### src/rtl/pacman_video_pkg.sv
// Shared Pacman video constants, FIFO entry type, fetch FSM states and the
// tile-to-frame-buffer address mapping.
package pacman_video_pkg;

    localparam int          TILE_COLS = 28;
    localparam int          TILE_ROWS = 36;
    localparam logic [15:0] FB_BASE   = 16'h4000;
    localparam logic [15:0] COLOR_OFS = 16'h0400;

    typedef struct packed {
        logic [7:0] code;
        logic [7:0] color;
        logic [4:0] col;
        logic [5:0] row;
    } tile_entry_t;

    typedef enum logic [1:0] {
        IDLE,
        FETCH,
        DRAIN
    } fetch_state_t;

    // Screen columns run right-to-left in video RAM; the top and bottom two
    // rows are stored row-major, the playfield column-major.
    function automatic logic [15:0] tile_addr(input logic [4:0] col, input logic [5:0] row);
        logic [15:0] c;
        logic [15:0] r;
        logic [15:0] ofs;
        c = 16'(TILE_COLS - 1) - {11'b0, col};
        r = {10'b0, row};
        if (r < 16'd2) begin
            ofs = 16'h03C2 + (r << 5) + c;
        end else if (r < 16'd34) begin
            ofs = 16'h0040 + (c << 5) + (r - 16'd2);
        end else begin
            ofs = 16'h0002 + ((r - 16'd34) << 5) + c;
        end
        return FB_BASE + ofs;
    endfunction

endpackage

### src/rtl/pacman_tile_fetch_if.sv
// Frame-buffer request and tile-stream bundle of pacman_tile_fetch.
// TILE_FETCH_OVERRUN_EN adds the overrun_cnt status field.
interface pacman_tile_fetch_if;

    logic        frame_start;
    logic [15:0] gpu_addr_out1;
    logic [15:0] gpu_addr_out2;
    logic [7:0]  fb_douta;
    logic [7:0]  fb_doutb;
    logic        tile_valid;
    logic        tile_ready;
    logic [7:0]  tile_code;
    logic [7:0]  tile_color;
    logic [4:0]  tile_col;
    logic [5:0]  tile_row;
    logic        frame_busy;
    logic        frame_done;
`ifdef TILE_FETCH_OVERRUN_EN
    logic [7:0]  overrun_cnt;
`endif

    modport master (
        input  frame_start, fb_douta, fb_doutb, tile_ready,
        output gpu_addr_out1, gpu_addr_out2, tile_valid, tile_code, tile_color,
               tile_col, tile_row, frame_busy, frame_done
`ifdef TILE_FETCH_OVERRUN_EN
        , output overrun_cnt
`endif
    );

    modport slave (
        output frame_start, fb_douta, fb_doutb, tile_ready,
        input  gpu_addr_out1, gpu_addr_out2, tile_valid, tile_code, tile_color,
               tile_col, tile_row, frame_busy, frame_done
`ifdef TILE_FETCH_OVERRUN_EN
        , input overrun_cnt
`endif
    );

endinterface

### src/rtl/tile_fifo.sv
// Synchronous first-word-fall-through FIFO of tile entries with occupancy count.
module tile_fifo
    import pacman_video_pkg::*;
#(
    parameter int unsigned DEPTH = 8
) (
    input  logic                         clk,
    input  logic                         reset,
    input  logic                         push,
    input  tile_entry_t                  din,
    input  logic                         pop,
    output tile_entry_t                  dout,
    output logic                         valid,
    output logic [$clog2(DEPTH+1)-1:0]   count
);

    localparam int unsigned AW = $clog2(DEPTH);
    localparam int unsigned CW = $clog2(DEPTH + 1);

    tile_entry_t   mem_q [DEPTH];
    logic [AW-1:0] wr_ptr_q, wr_ptr_d;
    logic [AW-1:0] rd_ptr_q, rd_ptr_d;
    logic [CW-1:0] count_q, count_d;
    logic          do_push;
    logic          do_pop;

    // A pop frees a slot in the same cycle, so push-on-full is accepted with it.
    always_comb begin
        do_pop   = pop && (count_q != '0);
        do_push  = push && ((count_q != CW'(DEPTH)) || do_pop);
        wr_ptr_d = wr_ptr_q + AW'(do_push);
        rd_ptr_d = rd_ptr_q + AW'(do_pop);
        count_d  = count_q + CW'(do_push) - CW'(do_pop);
    end

    always_ff @(posedge clk or posedge reset) begin
        if (reset) begin
            wr_ptr_q <= '0;
            rd_ptr_q <= '0;
            count_q  <= '0;
        end else begin
            wr_ptr_q <= wr_ptr_d;
            rd_ptr_q <= rd_ptr_d;
            count_q  <= count_d;
        end
    end

    always_ff @(posedge clk) begin
        if (do_push) begin
            mem_q[wr_ptr_q] <= din;
        end
    end

    assign valid = (count_q != '0);
    assign dout  = valid ? mem_q[rd_ptr_q] : '0;
    assign count = count_q;

endmodule

### src/rtl/pacman_tile_fetch.sv
// Scans the 28x36 tile map each frame, reads code/colour bytes from the frame
// buffer and queues them for the renderer. TILE_FETCH_OVERRUN_EN adds overrun_cnt.
module pacman_tile_fetch
    import pacman_video_pkg::*;
#(
    parameter int unsigned FIFO_DEPTH = 8,
    parameter int unsigned RD_LAT     = 1
) (
    input  logic                 clk,
    input  logic                 reset,
    pacman_tile_fetch_if.master  bus
);

    localparam int unsigned CW = $clog2(FIFO_DEPTH + 1);

    fetch_state_t               state_q, state_d;
    logic [4:0]                 col_q, col_d;
    logic [5:0]                 row_q, row_d;
    logic                       issue_q, issue_d;
    logic [15:0]                addr1_q, addr1_d;
    logic [15:0]                addr2_q, addr2_d;
    logic [10:0]                tag_q, tag_d;
    logic [RD_LAT-1:0]          pvld_q, pvld_d;
    logic [RD_LAT-1:0][10:0]    ptag_q, ptag_d;
    logic                       busy_q, busy_d;
    logic                       done_q, done_d;

    logic [CW-1:0]              fifo_count;
    logic [CW-1:0]              inflight;
    logic [CW-1:0]              occ_next;
    logic                       head_valid;
    logic                       pop;
    tile_entry_t                cap_entry;
    tile_entry_t                head;

    always_comb begin
        state_d = state_q;
        col_d   = col_q;
        row_d   = row_q;
        issue_d = 1'b0;
        addr1_d = '0;
        addr2_d = '0;
        tag_d   = tag_q;
        busy_d  = busy_q;
        done_d  = 1'b0;

        pop = head_valid && bus.tile_ready;

        // Slots already promised: FIFO contents plus every read still in the
        // address/latency pipeline, less the entry leaving this cycle.
        inflight = CW'(issue_q);
        for (int unsigned i = 0; i < RD_LAT; i++) begin
            inflight = inflight + CW'(pvld_q[i]);
        end
        occ_next = fifo_count + inflight - CW'(pop);

        case (state_q)
            FETCH: begin
                if (occ_next < CW'(FIFO_DEPTH)) begin
                    issue_d = 1'b1;
                    addr1_d = tile_addr(col_q, row_q);
                    addr2_d = tile_addr(col_q, row_q) + COLOR_OFS;
                    tag_d   = {col_q, row_q};
                    if (col_q == 5'(TILE_COLS - 1)) begin
                        col_d = '0;
                        if (row_q == 6'(TILE_ROWS - 1)) begin
                            row_d   = '0;
                            state_d = DRAIN;
                        end else begin
                            row_d = row_q + 6'd1;
                        end
                    end else begin
                        col_d = col_q + 5'd1;
                    end
                end
            end
            DRAIN: begin
                // busy stays up through the done pulse so a coincident
                // frame_start is still treated as arriving mid-frame.
                if (done_q) begin
                    state_d = IDLE;
                    busy_d  = 1'b0;
                end else if (occ_next == '0) begin
                    done_d = 1'b1;
                end
            end
            default: begin
                if (bus.frame_start) begin
                    state_d = FETCH;
                    col_d   = '0;
                    row_d   = '0;
                    busy_d  = 1'b1;
                end
            end
        endcase

        pvld_d[0] = issue_q;
        ptag_d[0] = tag_q;
        for (int unsigned i = 1; i < RD_LAT; i++) begin
            pvld_d[i] = pvld_q[i-1];
            ptag_d[i] = ptag_q[i-1];
        end
    end

    always_ff @(posedge clk or posedge reset) begin
        if (reset) begin
            state_q <= IDLE;
            col_q   <= '0;
            row_q   <= '0;
            issue_q <= 1'b0;
            addr1_q <= '0;
            addr2_q <= '0;
            tag_q   <= '0;
            pvld_q  <= '0;
            ptag_q  <= '0;
            busy_q  <= 1'b0;
            done_q  <= 1'b0;
        end else begin
            state_q <= state_d;
            col_q   <= col_d;
            row_q   <= row_d;
            issue_q <= issue_d;
            addr1_q <= addr1_d;
            addr2_q <= addr2_d;
            tag_q   <= tag_d;
            pvld_q  <= pvld_d;
            ptag_q  <= ptag_d;
            busy_q  <= busy_d;
            done_q  <= done_d;
        end
    end

    assign cap_entry = {bus.fb_douta, bus.fb_doutb, ptag_q[RD_LAT-1]};

    tile_fifo #(
        .DEPTH (FIFO_DEPTH)
    ) u_fifo (
        .clk   (clk),
        .reset (reset),
        .push  (pvld_q[RD_LAT-1]),
        .din   (cap_entry),
        .pop   (pop),
        .dout  (head),
        .valid (head_valid),
        .count (fifo_count)
    );

    assign bus.gpu_addr_out1 = addr1_q;
    assign bus.gpu_addr_out2 = addr2_q;
    assign bus.tile_valid    = head_valid;
    assign bus.tile_code     = head.code;
    assign bus.tile_color    = head.color;
    assign bus.tile_col      = head.col;
    assign bus.tile_row      = head.row;
    assign bus.frame_busy    = busy_q;
    assign bus.frame_done    = done_q;

`ifdef TILE_FETCH_OVERRUN_EN
    logic [7:0] ovr_q, ovr_d;

    always_comb begin
        ovr_d = ovr_q;
        if (bus.frame_start && busy_q && (ovr_q != 8'hFF)) begin
            ovr_d = ovr_q + 8'd1;
        end
    end

    always_ff @(posedge clk or posedge reset) begin
        if (reset) begin
            ovr_q <= '0;
        end else begin
            ovr_q <= ovr_d;
        end
    end

    assign bus.overrun_cnt = ovr_q;
`endif

endmodule

### src/flat_wrapper.sv
// flat-port wrapper written by rule: the top's interface ports become plain ports
module pacman_tile_fetch_flat import pacman_video_pkg::*;
#(
    parameter int unsigned FIFO_DEPTH = 8,
    parameter int unsigned RD_LAT     = 1
)
  (clk, reset, bus_frame_start, bus_fb_douta, bus_fb_doutb, bus_tile_ready, bus_gpu_addr_out1, bus_gpu_addr_out2, bus_tile_valid, bus_tile_code, bus_tile_color, bus_tile_col, bus_tile_row, bus_frame_busy, bus_frame_done);
  pacman_tile_fetch_if bus_i ();
  input  logic clk;
  input  logic reset;
  input wire logic [$bits(bus_i.frame_start)-1:0] bus_frame_start;
  input wire logic [$bits(bus_i.fb_douta)-1:0] bus_fb_douta;
  input wire logic [$bits(bus_i.fb_doutb)-1:0] bus_fb_doutb;
  input wire logic [$bits(bus_i.tile_ready)-1:0] bus_tile_ready;
  output wire logic [$bits(bus_i.gpu_addr_out1)-1:0] bus_gpu_addr_out1;
  output wire logic [$bits(bus_i.gpu_addr_out2)-1:0] bus_gpu_addr_out2;
  output wire logic [$bits(bus_i.tile_valid)-1:0] bus_tile_valid;
  output wire logic [$bits(bus_i.tile_code)-1:0] bus_tile_code;
  output wire logic [$bits(bus_i.tile_color)-1:0] bus_tile_color;
  output wire logic [$bits(bus_i.tile_col)-1:0] bus_tile_col;
  output wire logic [$bits(bus_i.tile_row)-1:0] bus_tile_row;
  output wire logic [$bits(bus_i.frame_busy)-1:0] bus_frame_busy;
  output wire logic [$bits(bus_i.frame_done)-1:0] bus_frame_done;
  assign bus_i.frame_start = bus_frame_start;
  assign bus_i.fb_douta = bus_fb_douta;
  assign bus_i.fb_doutb = bus_fb_doutb;
  assign bus_i.tile_ready = bus_tile_ready;
  assign bus_gpu_addr_out1 = bus_i.gpu_addr_out1;
  assign bus_gpu_addr_out2 = bus_i.gpu_addr_out2;
  assign bus_tile_valid = bus_i.tile_valid;
  assign bus_tile_code = bus_i.tile_code;
  assign bus_tile_color = bus_i.tile_color;
  assign bus_tile_col = bus_i.tile_col;
  assign bus_tile_row = bus_i.tile_row;
  assign bus_frame_busy = bus_i.frame_busy;
  assign bus_frame_done = bus_i.frame_done;
  pacman_tile_fetch #(.FIFO_DEPTH(FIFO_DEPTH), .RD_LAT(RD_LAT)) u_core (.clk(clk), .reset(reset), .bus(bus_i));
endmodule
### config.mk
export PLATFORM = asap7
export DESIGN_NAME = pacman_tile_fetch_flat
export DESIGN_NICKNAME = d
export VERILOG_FILES = /design/src/rtl/pacman_video_pkg.sv /design/src/rtl/pacman_tile_fetch_if.sv /design/src/rtl/tile_fifo.sv /design/src/rtl/pacman_tile_fetch.sv /design/src/flat_wrapper.sv
export SDC_FILE = /design/constraint.sdc
export NUM_CORES = 1
export LEC_CHECK = 0
export BUFFER_PORTS_ARGS = -buffer_cell BUFx2_ASAP7_75t_R
export CORE_MARGIN = 1
export CORE_UTILIZATION = 48
export CORNER = TC
export DETAILED_ROUTE_END_ITERATION = 6
export PLACE_DENSITY = 0.73
export SETUP_SLACK_MARGIN = 15.0
export SLEW_MARGIN = 20
export SYNTH_ARGS = -nofsm -noshare
export SYNTH_HDL_FRONTEND = slang
export SYNTH_SLANG_ARGS = --single-unit
### constraint.sdc
# times in ps, capacitances in fF
create_clock -name clk -period 810 [get_ports clk]
set_input_delay 121.5 -clock clk [delete_from_list [all_inputs] [get_ports clk]]
set_output_delay 121.5 -clock clk [all_outputs]
set_load 1 [all_outputs]
# --- Word-level counts from Yosys, hierarchy flattened ---
# Memory sizes are Yosys's and may differ from the RTL's.
# Index checks and enable logic that the tools add are counted.
op_classes:
  order_cmp: 3
  bitwise: 2
  n_reduce_logical: 14
  eq_ne: 9
  n_mux: 34
  add_sub_neg: 20
ops:
  columns: ["cell", "n"]
  rows:
  - ["16-bit two-way mux", 8]
  - ["16-bit adder", 3]
  - ["27-bit two-way mux", 1]
  - ["6-bit two-way mux", 4]
  - ["15-bit by 16-bit adder with 16-bit output, first input constant", 1]
  - ["16-bit by 11-bit adder with 16-bit output, second input constant", 1]
  - ["2-bit by 16-bit adder with 16-bit output, first input constant", 1]
  - ["7-bit by 16-bit adder with 16-bit output, first input constant", 1]
  - ["5-bit two-way mux", 3]
  - ["10-bit by 11-bit adder with 12-bit output, first input constant", 1]
  - ["6-bit case mux with 2 select lines", 1]
  - ["2-bit two-way mux", 5]
  - ["5-bit case mux with 2 select lines", 1]
  - ["1-bit two-way mux", 9]
  - ["2-bit by 1-bit inequality test with 1-bit output, second input constant", 4]
  - ["4-bit by 1-bit subtractor with 4-bit output", 2]
  - ["6-bit by 2-bit subtractor with 7-bit output, second input constant", 1]
  - ["6-bit by 6-bit subtractor with 7-bit output, second input constant", 1]
  - ["3-bit by 1-bit adder with 3-bit output", 2]
  - ["6-bit by 1-bit adder with 6-bit output, second input constant", 1]
  - ["6-bit equality test, second input constant", 1]
  - ["6-bit by 2-bit < comparator with 1-bit output, second input constant", 1]
  - ["6-bit < comparator, second input constant", 1]
  - ["3-bit AND reduction", 2]
  - ["other kinds (22)", 26]
totals:
  in_bits: 20
  n_memories: 1
  reg_bits: 81
  ram_bits: 216
mem_list:
  columns: ["memory", "depth", "width", "read_ports", "rd_clocked_by_memory_dff", "wr", "line_no", "text"]
  rows:
  - ["u_core.u_fifo.mem_q", 8, 27, 1, 0, 1, "tile_fifo.sv:20", "tile_entry_t mem_q [DEPTH];"]

# --- Longest topological paths before layout ---
# Gate-level depths: netlist of the first run.
logic_depth:
  depth_word: 11
  depth_mapped: 10
  mapped_depth_nobuf: 8

# --- Modules after synthesis ---
# Synthesis of the first run repeated with hierarchy kept, for this count alone.
unflattened:
  hier_cells: 1611
  area_unflattened_um2: 200.737
modules_own_cells:
  columns: ["module", "seq_area_each_um2", "cells_each", "area_each_um2", "n_inst"]
  rows:
  - ["tile_fifo", 66.776, 1309, 159.476, 1]
  - ["pacman_tile_fetch", 19.333, 302, 41.261, 1]

# --- Worst setup path after synthesis of the first run ---
# No wires, ideal clock.
synth_timing:
  kind: "input port to flip-flop"
  startpoint: "input port bus_tile_ready"
  endpoint: "register u_core.u_fifo.count_q[2], in the netlist u_core.u_fifo.count[2]"
  setup_slack_ps: 421.5
  path_stages: 10
  arrival_time_ps: 369.6
  n_path_buf: 2
  setup_ps: 18.9
  cell_sequence: "BUFx2 NOR2x1 AO21x1 BUFx2 AO21x1 OA21x2 OR2x2 FAx1 XNOR2x2 XNOR2x2"
synth_between:
  elab_chain_cells: 6
synth_rtl:
  columns: ["item", "line_no", "text"]
  rows:
  - ["start: declaration", "flat_wrapper.sv:14", "input wire logic [$bits(bus_i.tile_ready)-1:0] bus_tile_ready;"]
  - ["1-bit logical AND (*)", "pacman_tile_fetch.sv:47", "pop = head_valid && bus.tile_ready;"]
  - ["1-bit logical AND (*)", "tile_fifo.sv:29", "do_pop = pop && (count_q != '0);"]
  - ["1-bit logical OR", "tile_fifo.sv:30", "do_push = push && ((count_q != CW'(DEPTH)) || do_pop);"]
  - ["1-bit logical AND", "tile_fifo.sv:30", null]
  - ["4-bit by 1-bit adder with 4-bit output", "tile_fifo.sv:33", "count_d = count_q + CW'(do_push) - CW'(do_pop);"]
  - ["4-bit by 1-bit subtractor with 4-bit output (*)", "tile_fifo.sv:33", null]
  - ["via u_core.u_fifo.count_d[2]", "tile_fifo.sv:23", "logic [CW-1:0] count_q, count_d;"]
  - ["end signal: assignment", "tile_fifo.sv:44", "count_q <= count_d;"]
  - ["end: declaration", "tile_fifo.sv:23", null]
# The timed path passes the listed nets; every way through them passes the cells marked *.
# A chain may end at the register's enable or synchronous reset.

# --- Worst setup path in the final report of the first run ---
layout_timing:
  startpoint: "register u_core.u_fifo.rd_ptr_q[2]"
  endpoint: "output port bus_tile_row[3]"
layout_between:
  elab_chain_cells: 2
layout_rtl:
  columns: ["item", "line_no", "text"]
  rows:
  - ["start: declaration", "tile_fifo.sv:22", "logic [AW-1:0] rd_ptr_q, rd_ptr_d;"]
  - ["start signal: assignment", "tile_fifo.sv:43", "rd_ptr_q <= rd_ptr_d;"]
  - ["memory 8 x 27 bit", null, null]
  - ["27-bit two-way mux", "tile_fifo.sv:55", "assign dout = valid ? mem_q[rd_ptr_q] : '0;"]
  - ["end: declaration", "flat_wrapper.sv:21", "output wire logic [$bits(bus_i.tile_row)-1:0] bus_tile_row;"]
# Every way passes these cells.

==> out/results.txt, run 1 <==
Synth Instances = 1531
Switching Fraction = 35.0%
first-pass GRT wire length = 5930 um
CTS tree = built
Clock power frac = 14.6%
PostCTS Resize Cnt = 0
clock skew = 7.88 ps
fmax = 1590 MHz
Mean Syn Cell Area = 0.128 um^2
CTS Sinks = 277
core footprint = 402 um^2
largest net degree at the start of global routing = 131
Setup crit end kind = output pin
VDD IR max = 3.71 mV
ys async rst share = 22.0%
DP Wirelength = 2390 um
most common cell after layout, fill and taps aside = DFFHQNx1
final hold vios = 0
number of CTS-inserted buffers = 36
area of the mapped netlist = 195 um^2
layout filler cell count = 2055
HP Class = flip-flop to flip-flop
CP top delay family = buffers and inverters
min Tclk post-route = 629 ps
switching power total = 0.835 mW
critical-path cell list = INVx1 > OR3x1 > AND3x1 > BUFx2
Max clock buf depth = 3
DRC errors left = 0
unrepaired setup endpoints after global routing = no
period utilization = 77.6%
Critical-path top delay cell = DFFASRHQNx1
cts-stage hold buffer count = 0
Pre-antenna DRT Iters = 4
share of cells above drive strength 1 = 30.4%
Setup TNS Final = 0 ps
DR iter-0 viols = 371
Initial Utilization = 48.6%
total congestion overflow = 0
worst-skew pair later-pin latency = 94 ps
Max-Cap Viols = 0
critical path class = flip-flop to output pin
input/output buffers = 76
die height = 22.2 um
clk root buf = BUFx4
Die ar. = 492 um^2
Synth-to-Final Area Change = 6.75%
vias post-DR = 13000
Via-to-Cell Ratio = 7.40
Synth Flop Type = DFFHQNx1
sequential area share after synthesis = 44.1%
combinational share of power = 47.9%
GRT Util Overall = 9.28%
Pins Over Slew Limit = 0
Pint = 1.55 mW
reg2reg start = u_core.u_fifo.count[3]
H-tree levels = 2
diode count = 0
synthesized flop and latch total = 277
nets@finish = 1607
Synth cell types = 36
Warnings, synthesis = 1
Startpoint Class = flip-flop
vias in the first global route = 11700
Placer Congestion = 0.559
Hold Crit Start = u_core.ptag_d[3]
Worst Path Buf+Inv = 2
Ports = 82
antenna-violating nets left = 0
Die Wd = 22.2 um
Clk pin slew, worst setup/hold paths = 15 ps
Crit path largest cell delay = 155 ps
sequential power share = 37.5%
PD cells = 11400 mW/mm^2
data required time of the critical path = 689 ps
routed len/inst = 2.17 um
CP Max Fanout = 28
Arr. time, crit path = 507 ps
Worst Setup SP = u_core.u_fifo.rd_ptr_q[2]
leak pwr = 167 nW
Rows = 74
Routed WL = 3810 um
Rel. slew slack = 25.4%
Worst Tran Pin Value = 239 ps
post-CTS setup buffer count = 0
# setup viols final = 0
status = complete, no violations
commonest non-fill, non-tap cells in the layout = DFFHQNx1 (216), AO21x1 (187), INVx1 (167), NAND2x1 (160), AND2x2 (122)
Hold WS = 47.3 ps
state kept, by name, indices dropped and copies added (netlist names):
| register | count |
|---|---|
| u_core.bus.frame_busy | 1 |
| u_core.bus.frame_done | 1 |
| u_core.u_fifo.mem_q | 216 |
| u_core.ptag_q | 11 |
| u_core.bus.gpu_addr_out1 | 11 |
| u_core.bus.gpu_addr_out2 | 2 |
| u_core.u_fifo.wr_ptr_q | 3 |
| u_core.col_q | 5 |
| u_core.pvld_q | 1 |
| u_core.u_fifo.count | 4 |
| u_core.row_q | 6 |
| u_core.ptag_d | 11 |
| u_core.state_q | 2 |
| u_core.u_fifo.rd_ptr_q | 3 |
layer usage:
layer	part of all wire (%)	wire length, um	up-vias	GRT usage [%]
M1	-	-	5041	-
M2	41	1550	7203	22.7
M3	48	1830	662	18.6
M4	8.9	339	110	2.17
M5	2.4	92	0	1.73
M6	0	0	0	0
M7	0	0	-	0
path summary, 6_finish.rpt:
kind                       slack (ps)  cells after the start           endpoint
min                                47                      1   u_core.ptag_q[3]
max in group asynchronous         685                      3   u_core.ptag_q[9]
max reg2reg                       366                      8    u_core.col_q[4]
min in group asynchronous          76                      3  u_core.state_q[0]
max                               181                      4    bus_tile_row[3]
min reg2reg                        47                      1   u_core.ptag_q[3]
final cells by class:
type / count / area (um^2) / share of cell area, %
tap: 148 / 4.32 / 2.07
clock inverter: 4 / 0.292 / 0.140
multi-input combinational: 944 / 91.1 / 43.7
sequential: 277 / 86.1 / 41.3
timing repair buffer: 93 / 7.73 / 3.70
clock buffer: 58 / 8.72 / 4.18
inverter: 168 / 7.41 / 3.55
tie: 66 / 2.89 / 1.38
logic make-up after synthesis:
family	share of synthesized area, %
and+or+nand+nor	22.1
xor gates and xnor gates	1.56
DFF	44.1
other	0.0448
buffers and inverters	9.25
adders and majority gates	0.104
AOI/OAI and AO/OA	22.9
cell usage after synthesis, types with 16 or more instances:
library cell | n | area, um^2
INVx1 | 167 | 7.30
AND3x1 | 33 | 2.89
OA21x2 | 67 | 6.84
DFFHQNx1 | 216 | 63.0
AND2x2 | 122 | 10.7
BUFx2 | 124 | 9.04
XNOR2x2 | 16 | 2.57
DFFASRHQNx1 | 61 | 23.1
AOI21x1 | 50 | 5.83
OA211x2 | 116 | 13.5
NAND2x1 | 160 | 14.0
AO21x1 | 187 | 16.4
NOR2x1 | 94 | 8.22
OR3x1 | 54 | 4.72
stage by stage:
step           area (um^2)  cells  util (%)  power (mW)  worst slack, ps
5_1_grt                209   1758      51.8        2.47              161
6_report               209   1758      51.8        2.39              181
4_1_cts                208   1753      51.6        2.38              178
2_1_floorplan          198   1595         -        1.91              422
3_5_place_dp           199   1691      49.3        2.04              282
3_3_place_gp           199   1691      49.3        2.03              291
power by group through the flow:
stage               clock network, mW  logic [mW]  registers (mW)
floorplan                           0        1.06           0.845
global placement                    0        1.12           0.906
detailed placement                  0        1.13           0.908
CTS                             0.351        1.13           0.895
global route                    0.366        1.20           0.906
finish                          0.349        1.14           0.894
No activity file was read; power rests on OpenSTA's default activity.
==> inputs of run 2 (changes only) <==
--- a/config.mk
+++ b/config.mk
@@ -5,6 +5,7 @@
 export SDC_FILE = /design/constraint.sdc
 export NUM_CORES = 1
 export LEC_CHECK = 0
+export ABC_AREA = 1
 export BUFFER_PORTS_ARGS = -buffer_cell BUFx2_ASAP7_75t_R
 export CORE_MARGIN = 1
 export CORE_UTILIZATION = 48
==> constraint.sdc (replaced) <==
# times in ps, capacitances in fF
create_clock -name clk -period 620 [get_ports clk]
set_input_delay 93 -clock clk [delete_from_list [all_inputs] [get_ports clk]]
set_output_delay 93 -clock clk [all_outputs]
set_load 1 [all_outputs]
==> out/results.txt, run 2 <==
PD cells = 14900 mW/mm^2 (was 11400 mW/mm^2)
Worst Setup SP = u_core.u_fifo.rd_ptr_q[0] (was u_core.u_fifo.rd_ptr_q[2])
Placement Setup Slack = 199 ps (was 282 ps)
critical path class = flip-flop to output pin (unchanged)
Synth cell types = 33 (was 36)
Pre-antenna DRT Iters = 4 (unchanged)
Via-to-Cell Ratio = 7.46 (was 7.40)
synthesized flop and latch total = 277 (unchanged)
count leader, synth = NAND2x1 (was DFFHQNx1)
most common library cells after synthesis = NAND2x1 (267), AO21x1 (244), OA21x2 (224) (was DFFHQNx1 (216), AO21x1 (187), INVx1 (167))
number of CTS-inserted buffers = 35 (was 36)
sequential area share after synthesis = 44.9% (was 44.1%)
DP Wirelength = 2060 um (was 2390 um)
commonest non-fill, non-tap cells in the layout = NAND2x1 (267), AO21x1 (244), OA21x2 (224), DFFHQNx1 (216), BUFx2 (93) (was DFFHQNx1 (216), AO21x1 (187), INVx1 (167), NAND2x1 (160), AND2x2 (122))
input/output buffers = 76 (unchanged)
clock skew = 6.22 ps (was 7.88 ps)
cts-stage hold buffer count = 1 (was 0)
largest net degree at the start of global routing = 111 (was 131)
Synth area leaders = DFFHQNx1 (33%), NAND2x1 (12%), DFFASRHQNx1 (12%) (was DFFHQNx1 (32%), DFFASRHQNx1 (12%), AO21x1 (8.4%))
period utilization = 88.3%
Hold WS = 18.0 ps (was 47.3 ps)
# setup viols final = 0 (unchanged)
Rows = 73 (was 74)
status = complete, no violations (unchanged)
Util after Layout = 52.7% (was 51.8%)
data required time of the critical path = 527 ps (was 689 ps)
min Tclk post-route = 548 ps
most flop-heavy register = u_core.u_fifo.mem_q (unchanged)
unrepaired setup endpoints after global routing = no (unchanged)
die height = 22.0 um (was 22.2 um)
vias in the first global route = 11600 (was 11700)
Synth Instances = 1454 (was 1531)
Synth top area share = 32.8% (was 32.2%)
worst-skew pair later-pin latency = 97 ps (was 94 ps)
HP Class = input port to async pin (was flip-flop to flip-flop)
Pins Over Slew Limit = 0 (unchanged)
Mean Syn Cell Area = 0.132 um^2 (was 0.128 um^2)
Clk pin slew, worst setup/hold paths = 16 ps (was 15 ps)
non-filler cells, final = 1699 (was 1758)
switching power total = 1.09 mW (was 0.835 mW)
post-CTS setup buffer count = 0 (unchanged)
share of cells above drive strength 1 = 27.9% (was 30.4%)
Max-Cap Viols = 0 (unchanged)
DRC errors left = 0 (unchanged)
Switching Fraction = 35.1% (was 35.0%)
H-tree levels = 2 (unchanged)
antenna-violating nets left = 0 (unchanged)
Initial Utilization = 48.8% (was 48.6%)
Placer Congestion = 0.542 (was 0.559)
PostCTS Resize Cnt = 0 (unchanged)
area of the mapped netlist = 192 um^2 (was 195 um^2)
clk root buf = BUFx4 (unchanged)
design area = 207 um^2 (was 209 um^2)
Post-DP Area = 197 um^2 (was 199 um^2)
Synth-to-Final Area Change = 7.98% (was 6.75%)
first-pass GRT wire length = 5690 um (was 5930 um)
ys async rst share = 22.0% (unchanged)
GRT Util Overall = 8.87% (was 9.28%)
top cell type by total area after synthesis = DFFHQNx1 (unchanged)
Setup TNS Final = 0 ps (unchanged)
Setup WS post-layout = 72.3 ps (was 181 ps)
Worst Tran Pin Value = 252 ps (was 239 ps)
Rel. slew slack = 21.4% (was 25.4%)
VDD IR max = 4.67 mV (was 3.71 mV)
wl on M2 = 1460 um (was 1550 um)
sequential power share = 36.4% (was 37.5%)
leak pwr = 164 nW (was 167 nW)
Setup crit end kind = output pin (unchanged)
DR iter-0 viols = 191 (was 371)
CTS tree = built (unchanged)
Die Wd = 22.0 um (was 22.2 um)
CP Max Fanout = 62 (was 28)
Max clock buf depth = 3 (unchanged)
M4 Wirelength = 321 um (was 339 um)
Arr. time, crit path = 455 ps (was 507 ps)
most common cell after layout, fill and taps aside = NAND2x1 (was DFFHQNx1)
vias post-DR = 12700 (was 13000)
total congestion overflow = 0 (unchanged)
Routed WL = 3540 um (was 3810 um)
Warnings, synthesis = 1 (unchanged)
Startpoint Class = flip-flop (unchanged)
nets@finish = 1552 (was 1607)
M3 wire length = 1650 um (was 1830 um)
Pint = 2.01 mW (was 1.55 mW)
combinational share of power = 49.4% (was 47.9%)
diode count = 0 (unchanged)
Tot Pwr = 3.09 mW (was 2.39 mW)
reg2reg start = u_core.u_fifo.count[1] (was u_core.u_fifo.count[3])
fmax = 1830 MHz
routed len/inst = 2.08 um (was 2.17 um)
placed instance count = 1633 (was 1691)
Die ar. = 483 um^2 (was 492 um^2)
CTS Sinks = 277 (unchanged)
Clock power frac = 14.2% (was 14.6%)
Synth Flop Type = DFFHQNx1 (unchanged)
final hold vios = 0 (unchanged)
core footprint = 393 um^2 (was 402 um^2)
max reg flops = 216 (unchanged)
Ports = 82 (unchanged)
-- run 2: cell count changes after synthesis, sizes merged, moves of 22 or more --
cell   delta
AO21     +57
AO32     +25
AND2    -108
NOR2     -34
XOR2     +22
OR3      -49
NAND2   +111
OA211   -114
AOI21    -33
INV      -86
OA21    +157
-- run 2: final cells by class --
type / count / area (um^2)
Timing Repair Buffer: 98 / 8.65
Multi-Input combinational cell: 971 / 92.9
Tap cell: 146 / 4.26
Tie cell: 66 / 2.89
Sequential cell: 277 / 86.1
Fill cell: 1962 / 186
Inverter: 82 / 3.67
Clock buffer: 58 / 8.53
Clock inverter: 1 / 0.0729
-- run 2: worst max-delay path, cell delays in order, from the launching register on --
cell,delay (ps)
DFFASRHQNx1,69
INVx3,46
BUFx6f,48
AO21x1,48
AO21x1,22
AO32x1,32
NOR2x1,13
BUFx2,20
-- run 2: final timing paths --
kind,depth (start not counted),slack [ps],end
worst max register to register,10,196,u_core.ptag_d[7]
worst max-delay path,7,72,bus_tile_color[6]
worst min-delay path,3,18,u_core.pvld_q
min in group clk,2,29,u_core.u_fifo.mem_q[2][24]
max in group asynchronous,4,488,u_core.bus.gpu_addr_out1[9]
worst min register to register,1,43,u_core.ptag_q[7]
-- run 2: power groups by stage --
stage | sequential, mW | combinational, mW | clock (mW)
detailed placement | 1.14 | 1.52 | 0
CTS | 1.13 | 1.52 | 0.445
finish | 1.13 | 1.53 | 0.440
global route | 1.14 | 1.61 | 0.463
floorplan | 1.11 | 1.36 | 0
global placement | 1.14 | 1.51 | 0
-- run 2: cells by family after synthesis --
| family | share of synthesized area, % |
|---|---|
| AOI/OAI and AO/OA | 27.6 |
| xor gates and xnor gates | 2.09 |
| adders and majority gates | 0.106 |
| buffers and inverters | 6.61 |
| DFF | 44.9 |
| other | 0.0456 |
| and+or+nand+nor | 18.7 |
-- run 2: metal layers --
| metal | global-route usage, % | up-vias | share of wire (%) |
|---|---|---|---|
| M7 | 0 | - | 0 |
| M5 | 2.22 | 0 | 2.8 |
| M4 | 2.13 | 99 | 9.1 |
| M6 | 0 | 0 | 0 |
| M3 | 17.2 | 692 | 47 |
| M1 | - | 4929 | - |
| M2 | 22.0 | 6960 | 41 |
==> inputs of run 3 (changes only) <==
--- a/config.mk
+++ b/config.mk
@@ -6,12 +6,12 @@
 export NUM_CORES = 1
 export LEC_CHECK = 0
 export ABC_AREA = 1
-export BUFFER_PORTS_ARGS = -buffer_cell BUFx2_ASAP7_75t_R
 export CORE_MARGIN = 1
 export CORE_UTILIZATION = 48
 export CORNER = TC
 export DETAILED_ROUTE_END_ITERATION = 6
-export PLACE_DENSITY = 0.73
+export DONT_BUFFER_PORTS = 1
+export PLACE_DENSITY = 0.71
 export SETUP_SLACK_MARGIN = 15.0
 export SLEW_MARGIN = 20
 export SYNTH_ARGS = -nofsm -noshare
==> out/results.txt, run 3 (synthesis gave the netlist of run 2 again) <==
layout filler cell count = 1965 (was 1962)
vias in the first global route = 11400 (was 11600)
largest net degree at the start of global routing = 111 (unchanged)
Placer Congestion = 0.533 (was 0.542)
Util after Layout = 51.6% (was 52.7%)
Pins Over Slew Limit = 0 (unchanged)
diode count = 0 (unchanged)
Setup TNS Final = 0 ps (unchanged)
Rows = 73 (unchanged)
Die Wd = 22.0 um (unchanged)
CTS tree = built (unchanged)
period utilization = 78.7% (was 88.3%)
PostCTS Resize Cnt = 0 (unchanged)
Pre-antenna DRT Iters = 4 (unchanged)
Tot Pwr = 3.04 mW (was 3.09 mW)
Via-to-Cell Ratio = 7.59 (was 7.46)
total congestion overflow = 0 (unchanged)
critical-path cell list = INVx3 > BUFx6f > AO21x1 > AO21x1 > AO32x1 > NOR2x1 (was INVx3 > BUFx6f > AO21x1 > AO21x1 > AO32x1 > NOR2x1 > BUFx2)
Startpoint Class = flip-flop (unchanged)
commonest non-fill, non-tap cells in the layout = NAND2x1 (267), AO21x1 (244), OA21x2 (224), DFFHQNx1 (216), INVx1 (77) (was NAND2x1 (267), AO21x1 (244), OA21x2 (224), DFFHQNx1 (216), BUFx2 (93))
M3 usage = 16.9% (was 17.2%)
fmax = 2050 MHz (was 1830 MHz)
routed len/inst = 2.16 um (was 2.08 um)
design area = 203 um^2 (was 207 um^2)
data required time of the critical path = 527 ps (about the same)
H-tree levels = 2 (unchanged)
most common cell after layout, fill and taps aside = NAND2x1 (unchanged)
Clk pin slew, worst setup/hold paths = 15 ps (was 16 ps)
leak pwr = 156 nW (was 164 nW)
cts-stage hold buffer count = 18 (was 1)
Rel. slew slack = 32.7% (was 21.4%)
Max clock buf depth = 3 (unchanged)
CP Max Fanout = 58 (was 62)
r2r worst-path depth = 10 (unchanged)
CP top delay family = buffers and inverters (unchanged)
post-CTS setup buffer count = 0 (unchanged)
Critical-path top delay cell = DFFASRHQNx1 (unchanged)
Die ar. = 483 um^2 (unchanged)
GRT Util Overall = 8.87% (about the same)
first-pass GRT wire length = 5670 um (was 5690 um)
input/output buffers = 0 (was 76)
Arr. time, crit path = 395 ps (was 455 ps)
reg2reg setup slack = 177 ps (was 196 ps)
reg2reg start = u_core.u_fifo.count[1] (unchanged)
PD cells = 15000 mW/mm^2 (was 14900 mW/mm^2)
gr busiest metal = M2 (unchanged)
Setup WS post-layout = 132 ps (was 72.3 ps)
number of CTS-inserted buffers = 35 (unchanged)
CTS Sinks = 277 (unchanged)
Worst Tran Pin Value = 215 ps (was 252 ps)
Worst Path Buf+Inv = 2 (was 3)
most frequent CP cell = AO21x1 (unchanged)
Synth-to-Final Area Change = 5.75% (was 7.98%)
final hold vios = 0 (unchanged)
antenna-violating nets left = 0 (unchanged)
Initial Utilization = 48.8% (unchanged)
nets@finish = 1490 (was 1552)
worst-skew pair later-pin latency = 98 ps (was 97 ps)
Post-DP Area = 192 um^2 (was 197 um^2)
status = complete, no violations (unchanged)
critical path class = flip-flop to output pin (unchanged)
most flop-heavy register = u_core.u_fifo.mem_q (unchanged)
HP Class = input port to async pin (unchanged)
Setup crit end kind = output pin (unchanged)
Routed WL = 3540 um (about the same)
VDD IR max = 3.94 mV (was 4.67 mV)
die height = 22.0 um (unchanged)
DRC errors left = 0 (unchanged)
vias post-DR = 12500 (was 12700)
Crit path largest cell delay = 69 ps (about the same)
GRT M4 Usage = 2.63% (was 2.13%)
# setup viols final = 0 (unchanged)
end of the worst register-to-register path = u_core.ptag_d[7] (unchanged)
Ports = 82 (unchanged)
max reg flops = 216 (unchanged)
Max-Cap Viols = 0 (unchanged)
DP Wirelength = 2030 um (was 2060 um)
share of cells above drive strength 1 = 25.2% (was 27.9%)
min Tclk post-route = 488 ps (was 548 ps)
core footprint = 393 um^2 (unchanged)
DR iter-0 viols = 240 (was 191)
unrepaired setup endpoints after global routing = no (unchanged)
M2 Use GR = 22.1% (was 22.0%)
clock skew = 6.92 ps (was 6.22 ps)
clk root buf = BUFx4 (unchanged)
Placement Setup Slack = 181 ps (was 199 ps)
run 3: cell count changes in the layout (fill, tap and decap cells not counted):
cell,previous run,this run
BUFx2,93,26
BUFx4f,3,12
BUFx12f,5,0
BUFx10,1,3
BUFx16f,0,2
BUFx4,5,7
BUFx6f,3,5
BUFx12,1,0
BUFx24,2,1
BUFx3,12,11
INVx3,2,3
run 3: layout make-up:
class / count / area (um^2) / area share, %
repair buffers: 36 / 3.65 / 1.80
well taps: 146 / 4.26 / 2.10
flip-flops and latches: 277 / 86.1 / 42.5
clock buffers: 62 / 9.17 / 4.52
clock inverters: 2 / 0.146 / 0.0719
multi-input cells: 971 / 92.9 / 45.8
inverters: 82 / 3.67 / 1.81
tie cells: 66 / 2.89 / 1.42
run 3: layer usage:
layer  part of all wire, %  up-vias  wire length, um
M1                       -     4810                -
M2                      42     6933             1480
M3                      46      610             1620
M4                      10      107              360
M5                     2.4        0               85
M6                       0        0                0
M7                       0        -                0
run 3: worst max path at each step:
stage                               from           endpoint  cells after the start
2_1_floorplan     u_core.u_fifo.count[1]    u_core.row_q[1]                     12
3_3_place_gp      u_core.u_fifo.count[1]   u_core.ptag_d[7]                     10
3_5_place_dp      u_core.u_fifo.count[1]   u_core.ptag_d[6]                     10
4_1_cts        u_core.u_fifo.rd_ptr_q[0]    bus_tile_row[3]                      6
5_1_grt        u_core.u_fifo.rd_ptr_q[0]  bus_tile_color[7]                      6
6_report       u_core.u_fifo.rd_ptr_q[0]   bus_tile_code[0]                      6
run 3: power breakdown:
group	switching, mW	total, mW	internal (mW)	leakage (nW)
registers	0.174	1.12	0.950	58.5
clock network	0.192	0.466	0.273	12.2
logic	0.708	1.45	0.743	85.5
run 3: metrics by stage:
step,std cells,hold WS (ps)
final,1642,19.6
after floorplan,1518,48.7
after global routing,1642,17.1
after detailed placement,1558,50.2
after global placement,1558,50.4
after CTS,1640,19.6
run 3: worst register-to-register path: stages, from the launching register on:
cell,delay [ps]
DFFASRHQNx1,78
AND2x2,65
NAND2x1,43
AOI21x1,22
OA21x2,31
NAND2x1,15
AOI21x1,12
OAI21x1,60
BUFx3,63
NOR2x1,18
AO21x1,26
